### src/rtl/fft_pkg.sv
// fft_pkg: shared types and helpers for the radix-2 DIT FFT address unit.
//   complex_16      : packed complex sample (16-bit signed real/imag).
//   fft_log2()      : constant function, ceil(log2(n)); exact for powers of 2.
//   fft_agu_state_t : sequencer states IDLE / ISSUE / DRAIN / DONE.
package fft_pkg;

    typedef struct packed {
        logic signed [15:0] re;
        logic signed [15:0] im;
    } complex_16;

    typedef enum logic [1:0] {
        IDLE  = 2'd0,
        ISSUE = 2'd1,
        DRAIN = 2'd2,
        DONE  = 2'd3
    } fft_agu_state_t;

    function automatic int fft_log2(input int n);
        int r;
        r = 0;
        for (int i = 0; i < 31; i++) begin
            if ((1 << i) < n) r = i + 1;
        end
        return r;
    endfunction

endpackage

### src/rtl/fft_agu_pipe_if.sv
// fft_agu_pipe_if: control and address bus of the FFT address unit.
//   start/stall                  : requester -> AGU
//   busy/done/stage              : AGU status
//   rd_valid/rd_addr_a/b/tw_addr : butterfly read request
//   wr_valid/wr_addr_a/b         : butterfly write-back request
//   perf_cycles/perf_stalls      : only when FFT_AGU_PERF_EN is defined
// Modport master is the AGU side, slave the memory/controller side.
// N must match the N of the attached fft_agu_pipe.
interface fft_agu_pipe_if
    import fft_pkg::*;
#(
    parameter int N = 32
);
    localparam int L  = fft_log2(N);
    localparam int AW = L;
    localparam int SW = $clog2(L + 1);

    logic          start;
    logic          stall;
    logic          busy;
    logic          done;
    logic [SW-1:0] stage;
    logic          rd_valid;
    logic [AW-1:0] rd_addr_a;
    logic [AW-1:0] rd_addr_b;
    logic [AW-2:0] tw_addr;
    logic          wr_valid;
    logic [AW-1:0] wr_addr_a;
    logic [AW-1:0] wr_addr_b;
`ifdef FFT_AGU_PERF_EN
    logic [31:0]   perf_cycles;
    logic [31:0]   perf_stalls;

    modport master (
        input  start, stall,
        output busy, done, stage, rd_valid, rd_addr_a, rd_addr_b, tw_addr,
               wr_valid, wr_addr_a, wr_addr_b, perf_cycles, perf_stalls
    );
    modport slave (
        output start, stall,
        input  busy, done, stage, rd_valid, rd_addr_a, rd_addr_b, tw_addr,
               wr_valid, wr_addr_a, wr_addr_b, perf_cycles, perf_stalls
    );
`else
    modport master (
        input  start, stall,
        output busy, done, stage, rd_valid, rd_addr_a, rd_addr_b, tw_addr,
               wr_valid, wr_addr_a, wr_addr_b
    );
    modport slave (
        output start, stall,
        input  busy, done, stage, rd_valid, rd_addr_a, rd_addr_b, tw_addr,
               wr_valid, wr_addr_a, wr_addr_b
    );
`endif
endinterface

### src/rtl/fft_addr_delay.sv
// fft_addr_delay: DEPTH-stage shift register with hold enable and async clear.
//   clk, rst_n : clock, asynchronous active-low clear
//   en_i       : shift when high, hold when low
//   d_i / q_o  : input word / word delayed by DEPTH enabled cycles
module fft_addr_delay #(
    parameter int DEPTH = 3,
    parameter int WIDTH = 11
) (
    input  logic             clk,
    input  logic             rst_n,
    input  logic             en_i,
    input  logic [WIDTH-1:0] d_i,
    output logic [WIDTH-1:0] q_o
);
    logic [WIDTH-1:0] sr_q [DEPTH];

    always_ff @(posedge clk or negedge rst_n) begin
        if (!rst_n) begin
            for (int i = 0; i < DEPTH; i++) sr_q[i] <= '0;
        end else if (en_i) begin
            sr_q[0] <= d_i;
            for (int i = 1; i < DEPTH; i++) sr_q[i] <= sr_q[i-1];
        end
    end

    assign q_o = sr_q[DEPTH-1];
endmodule

### src/rtl/fft_agu_pipe.sv
// fft_agu_pipe: address generator / sequencer for an in-place radix-2 DIT FFT.
//   clk, rst_n : clock, asynchronous active-low reset
//   bus        : fft_agu_pipe_if.master (start/stall in; status, read and
//                write-back addresses out)
// One butterfly read per unstalled ISSUE cycle, then BFLY_LAT DRAIN cycles so
// the last write of a stage lands before the first read of the next stage.
// Write addresses are the read addresses delayed by BFLY_LAT unstalled cycles.
// Optional macro FFT_AGU_PERF_EN adds perf_cycles / perf_stalls counters.
module fft_agu_pipe
    import fft_pkg::*;
#(
    parameter int N        = 32,
    parameter int BFLY_LAT = 3
) (
    input  logic         clk,
    input  logic         rst_n,
    fft_agu_pipe_if.master bus
);
    localparam int L    = fft_log2(N);
    localparam int AW   = L;
    localparam int SW   = $clog2(L + 1);
    localparam int TW   = AW - 1;
    localparam int KW   = L - 1;
    localparam int HALF = N / 2;
    localparam int CW   = $clog2(BFLY_LAT + 1);
    localparam int DW   = 1 + 2 * AW;

    fft_agu_state_t state_q;
    logic [SW-1:0]  s_q, s_d;
    logic [KW-1:0]  k_q, k_d;
    logic [CW-1:0]  cnt_q;
    logic           busy_q, done_q, rdv_q;
    logic [AW-1:0]  ra_q, rb_q;
    logic [TW-1:0]  tw_q;
    logic [DW-1:0]  dl_d, dl_q;

    // Position of butterfly k inside its group of size 2*half at stage s.
    function automatic logic [AW-1:0] pos_of(input logic [SW-1:0] s, input logic [KW-1:0] k);
        return AW'(k) & ((AW'(1) << s) - AW'(1));
    endfunction

    // Top input: group index spread by 2*half, plus position in group.
    function automatic logic [AW-1:0] addr_a(input logic [SW-1:0] s, input logic [KW-1:0] k);
        return ((AW'(k) >> s) << (s + SW'(1))) | pos_of(s, k);
    endfunction

    function automatic logic [AW-1:0] addr_b(input logic [SW-1:0] s, input logic [KW-1:0] k);
        return addr_a(s, k) + (AW'(1) << s);
    endfunction

    function automatic logic [TW-1:0] tw_of(input logic [SW-1:0] s, input logic [KW-1:0] k);
        return TW'(pos_of(s, k) << (SW'(L - 1) - s));
    endfunction

    assign s_d = s_q + SW'(1);
    assign k_d = k_q + KW'(1);

    // Address outputs are registered and reloaded whenever a new butterfly
    // becomes current, so they hold through stalls and DRAIN.
    always_ff @(posedge clk or negedge rst_n) begin
        if (!rst_n) begin
            state_q <= IDLE;
            s_q     <= '0;
            k_q     <= '0;
            cnt_q   <= '0;
            busy_q  <= 1'b0;
            done_q  <= 1'b0;
            rdv_q   <= 1'b0;
            ra_q    <= '0;
            rb_q    <= '0;
            tw_q    <= '0;
        end else begin
            case (state_q)
                IDLE: begin
                    if (bus.start) begin
                        state_q <= ISSUE;
                        s_q     <= '0;
                        k_q     <= '0;
                        busy_q  <= 1'b1;
                        rdv_q   <= 1'b1;
                        ra_q    <= addr_a('0, '0);
                        rb_q    <= addr_b('0, '0);
                        tw_q    <= tw_of('0, '0);
                    end
                end
                ISSUE: begin
                    if (!bus.stall) begin
                        if (k_q == KW'(HALF - 1)) begin
                            state_q <= DRAIN;
                            cnt_q   <= '0;
                            rdv_q   <= 1'b0;
                        end else begin
                            k_q  <= k_d;
                            ra_q <= addr_a(s_q, k_d);
                            rb_q <= addr_b(s_q, k_d);
                            tw_q <= tw_of(s_q, k_d);
                        end
                    end
                end
                DRAIN: begin
                    if (!bus.stall) begin
                        if (cnt_q == CW'(BFLY_LAT - 1)) begin
                            if (s_q == SW'(L - 1)) begin
                                state_q <= DONE;
                                busy_q  <= 1'b0;
                                done_q  <= 1'b1;
                            end else begin
                                state_q <= ISSUE;
                                s_q     <= s_d;
                                k_q     <= '0;
                                rdv_q   <= 1'b1;
                                ra_q    <= addr_a(s_d, '0);
                                rb_q    <= addr_b(s_d, '0);
                                tw_q    <= tw_of(s_d, '0);
                            end
                        end else begin
                            cnt_q <= cnt_q + CW'(1);
                        end
                    end
                end
                DONE: begin
                    // DONE ignores stall so the done pulse is never stretched.
                    state_q <= IDLE;
                    done_q  <= 1'b0;
                end
                default: state_q <= IDLE;
            endcase
        end
    end

    // Only unstalled reads enter the delay line: rdv_q is sampled exactly
    // when the line shifts, so each issued read yields one write.
    assign dl_d = {rdv_q, ra_q, rb_q};

    fft_addr_delay #(
        .DEPTH (BFLY_LAT),
        .WIDTH (DW)
    ) u_wr_delay (
        .clk   (clk),
        .rst_n (rst_n),
        .en_i  (~bus.stall),
        .d_i   (dl_d),
        .q_o   (dl_q)
    );

    assign bus.busy      = busy_q;
    assign bus.done      = done_q;
    assign bus.stage     = s_q;
    assign bus.rd_valid  = rdv_q & ~bus.stall;
    assign bus.rd_addr_a = ra_q;
    assign bus.rd_addr_b = rb_q;
    assign bus.tw_addr   = tw_q;
    assign bus.wr_valid  = dl_q[DW-1] & ~bus.stall;
    assign bus.wr_addr_a = dl_q[2*AW-1:AW];
    assign bus.wr_addr_b = dl_q[AW-1:0];

`ifdef FFT_AGU_PERF_EN
    logic [31:0] perf_cycles_q, perf_stalls_q;

    always_ff @(posedge clk or negedge rst_n) begin
        if (!rst_n) begin
            perf_cycles_q <= '0;
            perf_stalls_q <= '0;
        end else if (state_q == IDLE && bus.start) begin
            perf_cycles_q <= '0;
            perf_stalls_q <= '0;
        end else if (busy_q) begin
            perf_cycles_q <= perf_cycles_q + 32'd1;
            if (bus.stall) perf_stalls_q <= perf_stalls_q + 32'd1;
        end
    end

    assign bus.perf_cycles = perf_cycles_q;
    assign bus.perf_stalls = perf_stalls_q;
`endif
endmodule

### src/flat_wrapper.sv
// flat-port wrapper written by rule: the top's interface ports become plain ports
module fft_agu_pipe_flat import fft_pkg::*;
#(
    parameter int N        = 32,
    parameter int BFLY_LAT = 3
)
  (clk, rst_n, bus_start, bus_stall, bus_busy, bus_done, bus_stage, bus_rd_valid, bus_rd_addr_a, bus_rd_addr_b, bus_tw_addr, bus_wr_valid, bus_wr_addr_a, bus_wr_addr_b);
  fft_agu_pipe_if #(.N(N)) bus_i ();
  input  logic clk;
  input  logic rst_n;
  input wire logic [$bits(bus_i.start)-1:0] bus_start;
  input wire logic [$bits(bus_i.stall)-1:0] bus_stall;
  output wire logic [$bits(bus_i.busy)-1:0] bus_busy;
  output wire logic [$bits(bus_i.done)-1:0] bus_done;
  output wire logic [$bits(bus_i.stage)-1:0] bus_stage;
  output wire logic [$bits(bus_i.rd_valid)-1:0] bus_rd_valid;
  output wire logic [$bits(bus_i.rd_addr_a)-1:0] bus_rd_addr_a;
  output wire logic [$bits(bus_i.rd_addr_b)-1:0] bus_rd_addr_b;
  output wire logic [$bits(bus_i.tw_addr)-1:0] bus_tw_addr;
  output wire logic [$bits(bus_i.wr_valid)-1:0] bus_wr_valid;
  output wire logic [$bits(bus_i.wr_addr_a)-1:0] bus_wr_addr_a;
  output wire logic [$bits(bus_i.wr_addr_b)-1:0] bus_wr_addr_b;
  assign bus_i.start = bus_start;
  assign bus_i.stall = bus_stall;
  assign bus_busy = bus_i.busy;
  assign bus_done = bus_i.done;
  assign bus_stage = bus_i.stage;
  assign bus_rd_valid = bus_i.rd_valid;
  assign bus_rd_addr_a = bus_i.rd_addr_a;
  assign bus_rd_addr_b = bus_i.rd_addr_b;
  assign bus_tw_addr = bus_i.tw_addr;
  assign bus_wr_valid = bus_i.wr_valid;
  assign bus_wr_addr_a = bus_i.wr_addr_a;
  assign bus_wr_addr_b = bus_i.wr_addr_b;
  fft_agu_pipe #(.N(N), .BFLY_LAT(BFLY_LAT)) u_core (.clk(clk), .rst_n(rst_n), .bus(bus_i));
endmodule
### config.mk
export PLATFORM = ihp-sg13g2
export DESIGN_NAME = fft_agu_pipe_flat
export DESIGN_NICKNAME = d
export VERILOG_FILES = /design/src/rtl/fft_pkg.sv /design/src/rtl/fft_agu_pipe_if.sv /design/src/rtl/fft_addr_delay.sv /design/src/rtl/fft_agu_pipe.sv /design/src/flat_wrapper.sv
export SDC_FILE = /design/constraint.sdc
export NUM_CORES = 1
export LEC_CHECK = 0
export ABC_AREA = 0
export BUFFER_PORTS_ARGS = -buffer_cell sg13g2_buf_2
export CORE_ASPECT_RATIO = 1.2
export CORE_UTILIZATION = 57
export CTS_BUF_LIST = sg13g2_buf_4 sg13g2_buf_8
export CTS_CLUSTER_DIAMETER = 100
export CTS_CLUSTER_SIZE = 5
export DETAILED_ROUTE_END_ITERATION = 10
export PLACE_DENSITY = 0.8
export SYNTH_ARGS = -nofsm -noshare
export SYNTH_HDL_FRONTEND = slang
export SYNTH_HIERARCHICAL = 1
export SYNTH_SLANG_ARGS = --single-unit
### constraint.sdc
create_clock -name clk -period 2.4 [get_ports clk]
set_input_delay 0.48 -clock clk [delete_from_list [all_inputs] [get_ports clk]]
set_output_delay 0.48 -clock clk [all_outputs]
set_load 0.02 [all_outputs]
# After elaboration in Yosys (flattened, before gate mapping)

Cells that the tools add are included.

Flip-flop bits (word level): 61
Bits of input ports: 4
Output and inout bits: 31

Add/subtract/negate cells: 9
Eq/ne operators: 15
Shift-type cells: 8
Muxes and demuxes: 59
Bitwise logic cells: 5
Reductions and logical operators: 12

Operators by type and width:

| kind                                                   | count |
|---|---|
| 2-to-1 mux 5 bit                                       | 12 |
| 2-to-1 mux 4 bit                                       | 11 |
| one-hot mux 5 bit (3 select lines)                     | 2 |
| one-hot mux 4 bit (3 select lines)                     | 2 |
| 2-to-1 mux 2 bit                                       | 10 |
| AND reduction 5 bit                                    | 4 |
| AND reduction 7 bit                                    | 2 |
| 2-to-1 mux 1 bit                                       | 12 |
| 2-to-1 mux 3 bit                                       | 4 |
| inequality test 2 bit (second input constant)          | 6 |
| adder 5 bit                                            | 2 |
| << shifter 1 x 3 -> 5 bit (first input constant)       | 2 |
| << shifter 5 x 3 -> 5 bit                              | 2 |
| one-hot mux 2 bit (4 select lines)                     | 1 |
| adder 3 x 1 -> 3 bit (second input constant)           | 2 |
| equality test 2 bit (second input constant)            | 3 |
| inequality test 2 x 1 -> 1 bit (second input constant) | 3 |
| one-hot mux 3 bit (2 select lines)                     | 1 |
| nonzero test 2 bit                                     | 3 |
| subtractor 3 bit (first input constant)                | 2 |
| AND 4 x 5 -> 5 bit                                     | 1 |
| bitwise OR 5 bit                                       | 1 |
| << shifter 5 x 3 -> 4 bit                              | 1 |
| right shift 1 x 3 -> 5 bit (first input constant)      | 1 |
| 16 further kinds                                       | 18 |

# Depth between registers and ports, before layout

Gate-level depths: netlist (run 1).

Depth in word-level cells: 8
Depth in mapped cells: 7

# Hierarchy

Netlist (run 1), hierarchy kept.

Modules (own cells, without submodules):

| module         | times used | cells an instance | area an instance (µm²) | seq. area each (µm²) |
|---|---|---|---|---|
| fft_agu_pipe   | 1          | 208               | 3146.1                 | 1371.7 |
| fft_addr_delay | 1          | 81                | 2482.1                 | 1616.6 |

# Worst setup path after synthesis (run 1)

Ideal clock, no wire load.

Path kind: in2reg
From: input port bus_stall
To: register u_core.ra_q[1], in the netlist u_core/bus.rd_addr_a[1]
Library setup time: 0.122 ns
Data arrival time: 1.262 ns
Data required time: 2.278 ns
Slack: 1.016 ns
Cell stages on the path: 5
Path buffers: 0
Cells stage by stage: nand2b_1 -> nor3_1 -> nand3_1 -> nand2_2 -> mux2_1

Cells in the longest elaborated chain, start to end: 2

RTL lines:

| element                         | line                | RTL |
|---|---|---|
| from (decl)                     | flat_wrapper.sv:12  | `input wire logic [$bits(bus_i.stall)-1:0] bus_stall;` |
| inequality test 2 bit (no line) | n/a                 |  |
| AND reduction 7 bit (no line) * | n/a                 |  |
| to (signal assigned)            | fft_agu_pipe.sv:81  | `ra_q <= addr_a('0, '0);` |
| to (signal assigned)            | fft_agu_pipe.sv:94  | `ra_q <= addr_a(s_q, k_d);` |
| to (signal assigned)            | fft_agu_pipe.sv:112 | `ra_q <= addr_a(s_d, '0);` |
| to (decl)                       | fft_agu_pipe.sv:33  | `logic [AW-1:0] ra_q, rb_q;` |

Every way passes the cells marked *; elsewhere a longest branch is shown, timed or not.
A chain may end at the register's enable or synchronous reset.

# Final worst setup path (run 1)

From: register u_core.state_q[1]
To: register u_core.rb_q[0], in the netlist u_core/bus.rd_addr_b[0]

Cells in the longest elaborated chain, start to end: 3

RTL lines:

| element                                                          | line                | RTL |
|---|---|---|
| from (decl)                                                      | fft_agu_pipe.sv:28  | `fft_agu_state_t state_q;` |
| from (signal assigned)                                           | fft_agu_pipe.sv:62  | `state_q <= IDLE;` |
| from (signal assigned)                                           | fft_agu_pipe.sv:76  | `state_q <= ISSUE;` |
| from (signal assigned)                                           | fft_agu_pipe.sv:89  | `state_q <= DRAIN;` |
| equality test 2 bit (tied with other cells)                      | fft_agu_pipe.sv:73  | `case (state_q)` |
| inequality test 2 x 1 -> 1 bit (no line) (tied with other cells) | n/a                 |  |
| AND reduction 7 bit (no line)                                    | n/a                 |  |
| to (signal assigned)                                             | fft_agu_pipe.sv:82  | `rb_q <= addr_b('0, '0);` |
| to (signal assigned)                                             | fft_agu_pipe.sv:95  | `rb_q <= addr_b(s_q, k_d);` |
| to (signal assigned)                                             | fft_agu_pipe.sv:113 | `rb_q <= addr_b(s_d, '0);` |
| to (decl)                                                        | fft_agu_pipe.sv:33  |  |

Parallel ways exist; a longest one is shown, timed or not.

==> results of run 1 <==
[state kept, by name, summed over array words and instances, names as in the netlist, 2 cells and up]
register / cells
u_core/cnt_q: 2
u_core/state_q: 2
u_core/bus.stage: 3
u_core/bus.rd_addr_b: 5
u_core/bus.rd_addr_a: 5
u_core/k_q: 4
u_core/u_wr_delay/sr_q: 22
u_core/u_wr_delay/q_o: 11
u_core/bus.tw_addr: 4
[worst max-delay path, stage by stage, from the launching register on]
cell	delay (ns)
dfrbpq_1	0.23
buf_1	0.16
inv_1	0.08
nor3_1	0.20
nand3_1	0.25
nand2_2	0.13
buf_1	0.18
mux2_1	0.19
[power by group]
part,switching [mW],internal [mW]
combinational,0.346,0.324
clock,0.280,0.504
sequential,0.140,1.79
[layout make-up]
type / count / area share [%]
clock buffer: 17 / 6.38
clock inverter: 3 / 0.266
inverter: 9 / 0.798
multi-input combinational: 190 / 35.3
sequential: 61 / 48.7
timing repair buffer: 64 / 8.57
[placed cells by master (no fill, tap or decap), types with 8 or more instances in the layout]
master and count:
nand2_1 21, dfrbpq_1 61, mux2_1 38, o21ai_1 23, buf_1 30, and2_1 8
buf_8 16, a21o_1 11, nor3_1 9, buf_2 34, a21oi_1 16, nor2_1 14
nand3_1 9, inv_1 12
[routing by layer]
layer,part of all wire (%),global-route usage (%),wire [µm],vias to the layer above
Metal5,0,0,0,-
Metal4,4.2,0.354,374,0
Metal3,42,10.1,3690,57
Metal2,54,20.7,4760,1034
Metal1,-,-,-,1157
[cell families after synthesis]
family	after synthesis	share of synthesized area [%]
xor gates and xnor gates	3	0.774
AOI/OAI and AO/OA	56	10.2
DFF	61	53.1
muxes	41	13.3
and+or+nand+nor	90	14.3
buffers and inverters	38	8.35
[worst min-delay path by stage]
stage / from / endpoint / slack, ns / depth (start not counted)
finish: u_core/bus.done / u_core/bus.done / 0.29 / 2
global route: u_core/bus.done / u_core/bus.done / 0.32 / 2
CTS: u_core/bus.done / u_core/bus.done / 0.30 / 2
detailed placement: u_core/bus.done / u_core/bus.done / 0.29 / 2
global placement: u_core/bus.done / u_core/bus.done / 0.28 / 2
floorplan: u_core/rdv_q / u_core/rdv_q / 0.28 / 2
[through the flow]
step | utilization, % | setup slack, ns | area, µm²
5_1_grt | 64.3 | 0.730 | 6140
2_1_floorplan | - | 1.02 | 5630
4_1_cts | 64.3 | 0.891 | 6140
3_5_place_dp | 60.0 | 0.648 | 5730
3_3_place_gp | 60.0 | 0.711 | 5730
6_report | 64.3 | 0.857 | 6140
==> impl_summary.log, run 1 <==
[metrics] vias in the first global route: around 2300
[metrics] run status: complete, but fails checks
[metrics] Fin Clk Skew: roughly 0.0033 ns
[metrics] leading post-synthesis cells by instance count: 61 x dfrbpq_1, 38 x mux2_1, 23 x o21ai_1
[metrics] cell type contributing the most total cell area after synthesis: dfrbpq_1
[metrics] Std-Cell Rows: 28
[metrics] netlist area before placement: between 5000 and 6000 µm²
[metrics] multi-input gate area in the final layout: 2170 µm²
[metrics] critical path startpoint category: register
[metrics] unrepaired setup endpoints after global routing: false
[metrics] Seq cells post-synth: 61
[metrics] global-route wire length before repair: 14500 µm
[metrics] class of the worst hold path: register to register
[metrics] final cell count without fillers: around 340
[metrics] core box area: approximately 9600 µm²
[metrics] clock root buffer: buf_4
[metrics] Crit path arrival time: 1.75 ns
[metrics] aggregate routed wire length: 8830 µm
[metrics] residual antenna-violating net count after detailed routing: 0
[metrics] io pins: 35
[metrics] cells after synthesis: 289
[metrics] pins over their fanout limit: 1
[metrics] total setup buffers inserted after CTS: 0
[metrics] fraction of the yosys area taken by sequential cells: a little over half
[metrics] Min Hold Slack: around 0.3 ns
[metrics] most area-consuming cells after synthesis: dfrbpq_1 53%, mux2_1 12%, o21ai_1 3.7%, buf_16 3.2%, nand2_1 2.7%
[metrics] area occupied by registers: around 3000 µm²
[metrics] most instantiated flip-flop cell in the synthesis netlist: dfrbpq_1
[metrics] vertical die dimension: about 140 µm
[metrics] type of element capturing the critical path: register
[metrics] placed wire-length estimate after detailed placement: between 6000 and 7000 µm
[metrics] total CTS buffers: 17
[metrics] remaining routing DRC violations: 0
[metrics] Crit Path Category: register to register
[metrics] TritonCTS clock tree: built
[metrics] starting utilization of the core area: between 50 and 60%
[metrics] Wirelength per Cell: 25.7 µm
[metrics] final setup fails: 0
[metrics] share of layout cells above drive strength 1: between 15 and 20%
[metrics] worst reg2reg path depth: 7
[metrics] fillers: roughly 470
[metrics] r2r startpoint: u_core/state_q[1]
[metrics] Placed Instances: between 300 and 400
[metrics] maximum fanout along the worst path: 6
[metrics] hold buffer count at cts: 0
[metrics] final period utilization: 64.3%
[metrics] die width: 126 µm
[metrics] Worst-Skew Late Latency: 0.33 ns
[metrics] timing-limited maximum frequency: around 0.65 GHz
[metrics] leak pwr: about 250 nW
[metrics] diodes inserted: 0
[metrics] CTS H-Tree Depth: 4
[metrics] TNS Setup: 0 ns
[metrics] proportion of netlist area held by the largest area contributor: ~53%
[metrics] Tot GR Track Use: approximately 7.4%
[metrics] Final Hold Viols: 0
[metrics] end of the critical path: u_core/bus.rd_addr_b[0]
[metrics] launching instance or port of the critical path: u_core/state_q[1]
[metrics] worst rel slew slack: ~87%
[metrics] Max IR drop VDD: around 3400 µV
[metrics] largest net degree at the start of global routing: 17
[metrics] P&R area growth vs syn: 9.12%
[metrics] GR Overflow Total: 0
[metrics] count of vias placed by the detailed router: about 2200
[metrics] reg2reg end: u_core/bus.rd_addr_b[0]
[metrics] synthesized netlist net count: 293
[metrics] number of vias per cell: ~6.5
[metrics] synthesized area per cell: 19.5 µm²
[metrics] die outline area: 18100 µm²
[metrics] count of clock tree sinks: 61
[metrics] I/O Buffers: 34
[metrics] Critical Path RT: between 2 and 3 ns
[metrics] Starting DRT DRC Count: between 150 and 200
[metrics] deepest clock path buffer count: 2
[metrics] post-cts repair resize count: 0
[metrics] violated checks: max-fanout violations
[metrics] reg2reg setup slack: around 0.86 ns
[metrics] Post-layout nets: approximately 350
[metrics] pin slew with the least headroom to its limit: approximately 0.31 ns
[metrics] Yosys cell types: 34
[metrics] Tmin final: 1.54 ns
[metrics] number of antenna violations at the first check in global routing: 0
[metrics] total chip power: between 3 and 4 mW
[metrics] power density relative to cell area: between 500 and 600 nW/µm²
[metrics] number of iterations in the first detailed-routing pass: 4
[metrics] Worst-path clk slew: roughly 0.030 ns
[metrics] weighted congestion reported at the end of routability-driven placement: 0.465
[metrics] max-capacitance violation count: 0
[metrics] number of slew-limit violations in the final report: 0
[metrics] n_taps: 0
[metrics] count of synthesis-stage warnings from yosys: 5
[metrics] library cell with the highest instance count after synthesis: dfrbpq_1
(Power assumes the default switching activity.)
==> run 2, diff against run 1 <==
--- a/config.mk
+++ b/config.mk
@@ -8,12 +8,12 @@
 export ABC_AREA = 0
 export BUFFER_PORTS_ARGS = -buffer_cell sg13g2_buf_2
 export CORE_ASPECT_RATIO = 1.2
-export CORE_UTILIZATION = 57
+export CORE_UTILIZATION = 54
 export CTS_BUF_LIST = sg13g2_buf_4 sg13g2_buf_8
 export CTS_CLUSTER_DIAMETER = 100
 export CTS_CLUSTER_SIZE = 5
 export DETAILED_ROUTE_END_ITERATION = 10
-export PLACE_DENSITY = 0.8
+export PLACE_DENSITY = 0.79
 export SYNTH_ARGS = -nofsm -noshare
 export SYNTH_HDL_FRONTEND = slang
 export SYNTH_HIERARCHICAL = 1
==> constraint.sdc (replaced) <==
create_clock -name clk -period 1.4 [get_ports clk]
set_input_delay 0.28 -clock clk [delete_from_list [all_inputs] [get_ports clk]]
set_output_delay 0.28 -clock clk [all_outputs]
set_load 0.02 [all_outputs]
==> run 2 against run 1 <==
Effect of this change:
- the run still ends with max-fanout violations unresolved
- hold slack worse by 0.14 ns
- largest cell class unchanged
- clock skew up 0.0044 ns
- final area up 1.5%
- combinational power up 75%
- routed wire length up 1.4%
- critical endpoint is now bus_stage[1]
==> impl_summary.log, run 2 (same netlist as run 1, synthesis figures left out) <==
[metrics] run status: complete, but fails checks
[metrics] violated checks: max-fanout violations
[metrics] Metal4 wirelength from detailed routing: around 330 µm
[metrics] total chip power: between 5 and 6 mW
[metrics] count of vias placed by the detailed router: 2265
[metrics] share of layout cells above drive strength 1: around 18%
[metrics] pin slew with the least headroom to its limit: about 0.36 ns
[metrics] starting utilization of the core area: between 50% and 60%
[metrics] worst rel slew slack: 85.8%
[metrics] leading cell type in the layout, fill and taps excluded: dfrbpq_1
[metrics] max-capacitance violation count: 0
[metrics] vias in the first global route: 2255
[metrics] Worst-path clk slew: 0.03 ns
[metrics] core box area: just over 10000 µm²
[metrics] Max IR drop VDD: between 5000 and 6000 µV
[metrics] number of vias per cell: between 6 and 7
[metrics] TritonCTS clock tree: built
[metrics] Final Hold Viols: 0
[metrics] n_taps: 0
[metrics] final period utilization: 90.8%
[metrics] P&R area growth vs syn: 10.7%
[metrics] final setup fails: 0
[metrics] io pins: 35
[metrics] deepest clock path buffer count: 2
[metrics] fillers: about 510
[metrics] type of element capturing the critical path: output pin
[metrics] Tot GR Track Use: 6.94%
[metrics] placed wire-length estimate after detailed placement: roughly 7000 µm
[metrics] Wirelength per Cell: approximately 25 µm
[metrics] power density relative to cell area: between 900 and 1000 nW/µm²
[metrics] CTS H-Tree Depth: 4
[metrics] diodes inserted: 0
[metrics] clock root buffer: buf_4
[metrics] Critical Path RT: roughly 1.1 ns
[metrics] vertical die dimension: around 150 µm
[metrics] pins over their fanout limit: 1
[metrics] Tmin final: 1.27 ns
[metrics] GR Overflow Total: 0
[metrics] critical path startpoint category: register
[metrics] Metal2 wire length: roughly 4900 µm
[metrics] Starting DRT DRC Count: 151
[metrics] number of slew-limit violations in the final report: 0
[metrics] timing-limited maximum frequency: about 0.8 GHz
[metrics] Metal3 routed wirelength: roughly 3700 µm
[metrics] weighted congestion reported at the end of routability-driven placement: between 0.4 and 0.5
[metrics] end of the critical path: bus_stage[1]
[metrics] TNS Setup: 0 ns
[metrics] Post-layout nets: 356
[metrics] die width: about 130 µm
[metrics] Crit Path Category: register to output pin
[metrics] leak pwr: ~290 nW
[metrics] Worst-Skew Late Latency: around 0.33 ns
[metrics] count of clock tree sinks: 61
[metrics] residual antenna-violating net count after detailed routing: 0
[metrics] reg2reg end: u_core/bus.rd_addr_b[4]
[metrics] worst reg2reg path depth: 6
[metrics] Crit path arrival time: roughly 0.99 ns
[metrics] class of the worst hold path: input pin to register
[metrics] global-route wire length before repair: approximately 14000 µm
[metrics] die outline area: between 15000 and 20000 µm²
[metrics] max reg flops: 22
[metrics] total CTS buffers: 17
[metrics] total setup buffers inserted after CTS: 0
[metrics] Std-Cell Rows: 29
[metrics] aggregate routed wire length: slightly below 9000 µm
[metrics] number of antenna violations at the first check in global routing: 0
[metrics] largest net degree at the start of global routing: 17
[metrics] most frequent cells in the layout: 61 x dfrbpq_1, 38 x mux2_1, 37 x buf_2
[metrics] reg2reg setup slack: around 0.15 ns
[metrics] launching instance or port of the critical path: u_core/bus.stage[1]
[metrics] Most flops, register: u_core/u_wr_delay/sr_q
[metrics] I/O Buffers: 34
[metrics] maximum fanout along the worst path: 8
[metrics] number of iterations in the first detailed-routing pass: 4
[metrics] Fin Clk Skew: around 0.0077 ns
[metrics] unrepaired setup endpoints after global routing: false
[metrics] r2r startpoint: u_core/state_q[1]
[metrics] remaining routing DRC violations: 0
==> run 2: how the worst min path moves through the flow <==
stage                      end  cells after the start       startpoint  slack, ns
2_1_floorplan     u_core/rdv_q                      2     u_core/rdv_q       0.28
3_3_place_gp   u_core/bus.done                      2  u_core/bus.done       0.28
4_1_cts        u_core/bus.busy                      3        bus_start       0.14
6_report       u_core/bus.busy                      3        bus_start       0.15
3_5_place_dp   u_core/bus.done                      2  u_core/bus.done       0.28
5_1_grt        u_core/bus.busy                      3        bus_start       0.11
==> run 2: per-layer routing <==
metal,GRT usage (%),vias to the layer above,share of wire (%)
Metal5,0,-,0
Metal4,0,0,3.7
Metal3,10.0,71,42
Metal2,18.6,1016,55
Metal1,-,1178,-
==> run 2: stage by stage <==
stage	hold WS [ns]	utilization, %	cells	setup WS (ns)	cell area [µm²]
floorplan	0.280	-	289	0.216	5630
global placement	0.276	57.2	333	0.103	5810
detailed placement	0.278	57.2	333	0.0287	5810
CTS	0.139	61.2	353	0.0903	6220
global route	0.114	61.4	353	0.0321	6230
finish	0.153	61.4	353	0.128	6230
==> run 2: repair_timing <==
action                     4_1_cts  5_1_grt
setup endpoints to repair        0        6
gates resized for setup          0        2
hold buffers                     0        0
==> run 2: where the power goes <==
group	switching [mW]	internal, mW
clock	0.463	0.864
sequential	0.248	3.07
combinational	0.605	0.566
==> run 2: cell type report <==
| type | instances | area (µm²) | area share, % |
|---|---|---|---|
| Sequential cell | 61 | 2990 | 47.9 |
| Clock inverter | 3 | 16.3 | 0.262 |
| Multi-Input combinational cell | 190 | 2180 | 35.0 |
| Inverter | 9 | 49.0 | 0.786 |
| Timing Repair Buffer | 73 | 604 | 9.69 |
| Clock buffer | 17 | 392 | 6.29 |
==> run 2: critical path, stage by stage, from the launching register on <==
cell and delay, ns:
dfrbpq_1 0.24, buf_1 0.13, buf_1 0.16, buf_2 0.14
==> run 3, diff against run 2 <==
--- a/config.mk
+++ b/config.mk
@@ -5,12 +5,11 @@
 export SDC_FILE = /design/constraint.sdc
 export NUM_CORES = 1
 export LEC_CHECK = 0
-export ABC_AREA = 0
+export ABC_AREA = 1
 export BUFFER_PORTS_ARGS = -buffer_cell sg13g2_buf_2
 export CORE_ASPECT_RATIO = 1.2
 export CORE_UTILIZATION = 54
 export CTS_BUF_LIST = sg13g2_buf_4 sg13g2_buf_8
-export CTS_CLUSTER_DIAMETER = 100
 export CTS_CLUSTER_SIZE = 5
 export DETAILED_ROUTE_END_ITERATION = 10
 export PLACE_DENSITY = 0.79
==> run 3 against run 2 <==
Effect of this change:
- the run still ends with max-fanout violations unresolved
- hold slack improved by 0.015 ns
- global-route usage down 0.13 points
- routed wire length about the same
- flip-flop and latch count unchanged
- final area is 2.2% higher
- first-iteration DRC count shrank 1.3%
- area after synthesis increased by 3.1%
- cell count increased by 19%
- sequential share of layout area decreased by 1.1 points
- sequential power about the same
- die area increased by 2.3%
- synthesized cell count rose by 23%
- critical endpoint is now u_core/bus.tw_addr[2]
==> impl_summary.log, run 3 <==
[metrics] reg2reg setup slack: 0.12 ns
[metrics] violated checks: max-fanout violations
[metrics] Worst-Skew Late Latency: 0.33 ns
[metrics] finished layout cell area: approximately 6400 µm²
[metrics] most area-consuming cells after synthesis: dfrbpq_1 52%, nand2_2 12%, nand2_1 11%, o21ai_1 5.0%, buf_16 3.1%
[metrics] reg2reg end: u_core/bus.tw_addr[2]
[metrics] total chip power: 6.41 mW
[metrics] starting utilization of the core area: 56.3%
[metrics] timing-limited maximum frequency: approximately 0.8 GHz
[metrics] P&R area growth vs syn: 9.82%
[metrics] share of layout cells above drive strength 1: 31.7%
[metrics] residual antenna-violating net count after detailed routing: 0
[metrics] Starting DRT DRC Count: between 100 and 150
[metrics] worst rel slew slack: 89.6%
[metrics] cells after synthesis: roughly 360
[metrics] max-capacitance violation count: 0
[metrics] TNS Setup: 0 ns
[metrics] Yosys cell types: 30
[metrics] placed wire-length estimate after detailed placement: roughly 7000 µm
[metrics] maximum fanout along the worst path: 7
[metrics] weighted congestion reported at the end of routability-driven placement: slightly below 0.5
[metrics] Crit Path Category: register to register
[metrics] pin slew with the least headroom to its limit: between 0.2 and 0.3 ns
[metrics] synthesized area per cell: 16.3 µm²
[metrics] leading cell type in the layout, fill and taps excluded: nand2_1
[metrics] deepest clock path buffer count: 2
[metrics] global-route wire length before repair: between 10000 and 15000 µm
[metrics] number of antenna violations at the first check in global routing: 0
[metrics] pins over their fanout limit: 1
[metrics] core box area: around 10000 µm²
[metrics] total CTS buffers: 17
[metrics] final period utilization: 91.2%
[metrics] hold buffer count at cts: 0
[metrics] fillers: 557
[metrics] count of vias placed by the detailed router: 2456
[metrics] netlist area before placement: 5800 µm²
[metrics] count of clock tree sinks: between 60 and 70
[metrics] post-layout utilization of the core: between 60% and 70%
[metrics] Post-layout nets: 422
[metrics] TritonCTS clock tree: built
[metrics] number of iterations in the first detailed-routing pass: 4
[metrics] critical path startpoint category: register
[metrics] synthesized netlist net count: 359
[metrics] final cell count without fillers: ~420
[metrics] post-detailed-placement cell area: roughly 5900 µm²
[metrics] power density relative to cell area: 1010 nW/µm²
[metrics] remaining routing DRC violations: 0
[metrics] multi-input gate area in the final layout: between 2000 and 2500 µm²
[metrics] type of element capturing the critical path: register
[metrics] largest net degree at the start of global routing: 17
[metrics] Critical Path RT: approximately 1.6 ns
[metrics] die width: around 130 µm
[metrics] Placed Instances: 397
[metrics] Tot GR Track Use: approximately 6.8%
[metrics] Tmin final: approximately 1.3 ns
[metrics] run status: complete, but fails checks
[metrics] placement-stage worst setup slack: 0.131 ns
[metrics] proportion of netlist area held by the largest area contributor: between 50% and 60%
[metrics] vias in the first global route: 2417
[metrics] leading post-synthesis cells by instance count: 84 x nand2_1, 65 x nand2_2, 61 x dfrbpq_1
[metrics] I/O Buffers: 34
[metrics] leak pwr: approximately 280 nW
[metrics] Std-Cell Rows: 29
[metrics] clock root buffer: buf_4
[metrics] class of the worst hold path: input pin to asynchronous set/reset pin
[metrics] die outline area: between 15000 and 20000 µm²
[metrics] most frequent cells in the layout: 84 x nand2_1, 65 x nand2_2, 61 x dfrbpq_1
[metrics] number of vias per cell: roughly 6
[metrics] most instantiated flip-flop cell in the synthesis netlist: dfrbpq_1
[metrics] max reg flops: 22
[metrics] number of slew-limit violations in the final report: 0
[metrics] Max IR drop VDD: around 17000 µV
[metrics] final setup margin: between 0.1 and 0.15 ns
[metrics] Worst-path clk slew: around 0.03 ns
[metrics] CTS H-Tree Depth: 4
[metrics] n_taps: 0
[metrics] GR Overflow Total: 0
[metrics] Most flops, register: u_core/u_wr_delay/sr_q
[metrics] vertical die dimension: about 150 µm
[metrics] library cell with the highest instance count after synthesis: nand2_1
[metrics] fraction of the yosys area taken by sequential cells: 51.5%
[metrics] cell type contributing the most total cell area after synthesis: dfrbpq_1
[metrics] Fin Clk Skew: roughly 0.0028 ns
[metrics] Final Hold Viols: 0
[metrics] io pins: 35
[metrics] Wirelength per Cell: about 21 µm
[metrics] worst reg2reg path depth: 9
[metrics] area occupied by registers: around 3000 µm²
[metrics] unrepaired setup endpoints after global routing: false
[metrics] count of synthesis-stage warnings from yosys: 5
[metrics] final setup fails: 0
[metrics] Min Hold Slack: about 0.17 ns
[metrics] r2r startpoint: u_core/state_q[0]
[metrics] aggregate routed wire length: 8950 µm
[metrics] Crit path arrival time: about 1.5 ns
[metrics] Seq cells post-synth: a little over 60
[metrics] diodes inserted: 0
==> run 3: worst max-delay path, stage by stage (launching register included) <==
cell	delay, ns
dfrbpq_1	0.24
inv_1	0.06
nand2_2	0.09
a21oi_1	0.10
nor3_2	0.13
nand2_2	0.11
nor2_2	0.14
nand2_1	0.13
a21oi_1	0.09
a21o_1	0.08
==> run 3: kinds of logic (layout without fill, tap and decap cells) <==
kind of cell           Yosys count  count (layout)  share of synthesized area [%]
AO/OA/AOI/OAI                   50              50                           8.13
multiplexers                     1               1                          0.313
flip-flops                      61              61                           51.5
buffers and inverters           50             114                           10.5
AND/OR/NAND/NOR                191             191                           29.0
XOR/XNOR                         2               2                          0.500
==> run 3: final cells by class <==
cell class,count,share of cell area [%]
clock inverter,3,0.256
sequential,61,46.9
multi-input combinational,244,34.6
timing repair buffer,66,8.86
clock buffer,17,6.15
inverter,28,3.25
==> run 3: power by group <==
part / internal [mW] / switching (mW) / total [mW]
Sequential: 3.09 / 0.247 / 3.34
Clock: 0.865 / 0.475 / 1.34
Combinational: 0.625 / 1.11 / 1.73
==> run 3: per-layer routing <==
metal / routed length, µm / track usage (%) / vias to the layer above
Metal5: 11 / 0 / -
Metal4: 369 / 0.125 / 3
Metal3: 3520 / 9.52 / 88
Metal2: 5050 / 19.0 / 1077
Metal1: - / - / 1288
==> run 3: worst max-delay path by stage <==
stage                        start                          to  cells past startpoint
2_1_floorplan  u_core/bus.stage[0]       u_core/bus.tw_addr[2]                     10
3_3_place_gp             bus_stall  u_core/u_wr_delay/sr_q[16]                      7
4_1_cts              u_core/k_q[0]     u_core/bus.rd_addr_a[2]                      8
3_5_place_dp             bus_stall  u_core/u_wr_delay/sr_q[27]                      7
6_report         u_core/state_q[0]       u_core/bus.tw_addr[2]                      9
5_1_grt          u_core/state_q[0]       u_core/bus.tw_addr[2]                      9
==> run 3: timing repair <==
item                                   4_1_cts  5_1_grt
setup endpoints to repair                    0        1
endpoints found under the hold margin        0        0
setup buffers                                0        2
gates resized for setup                      0        0
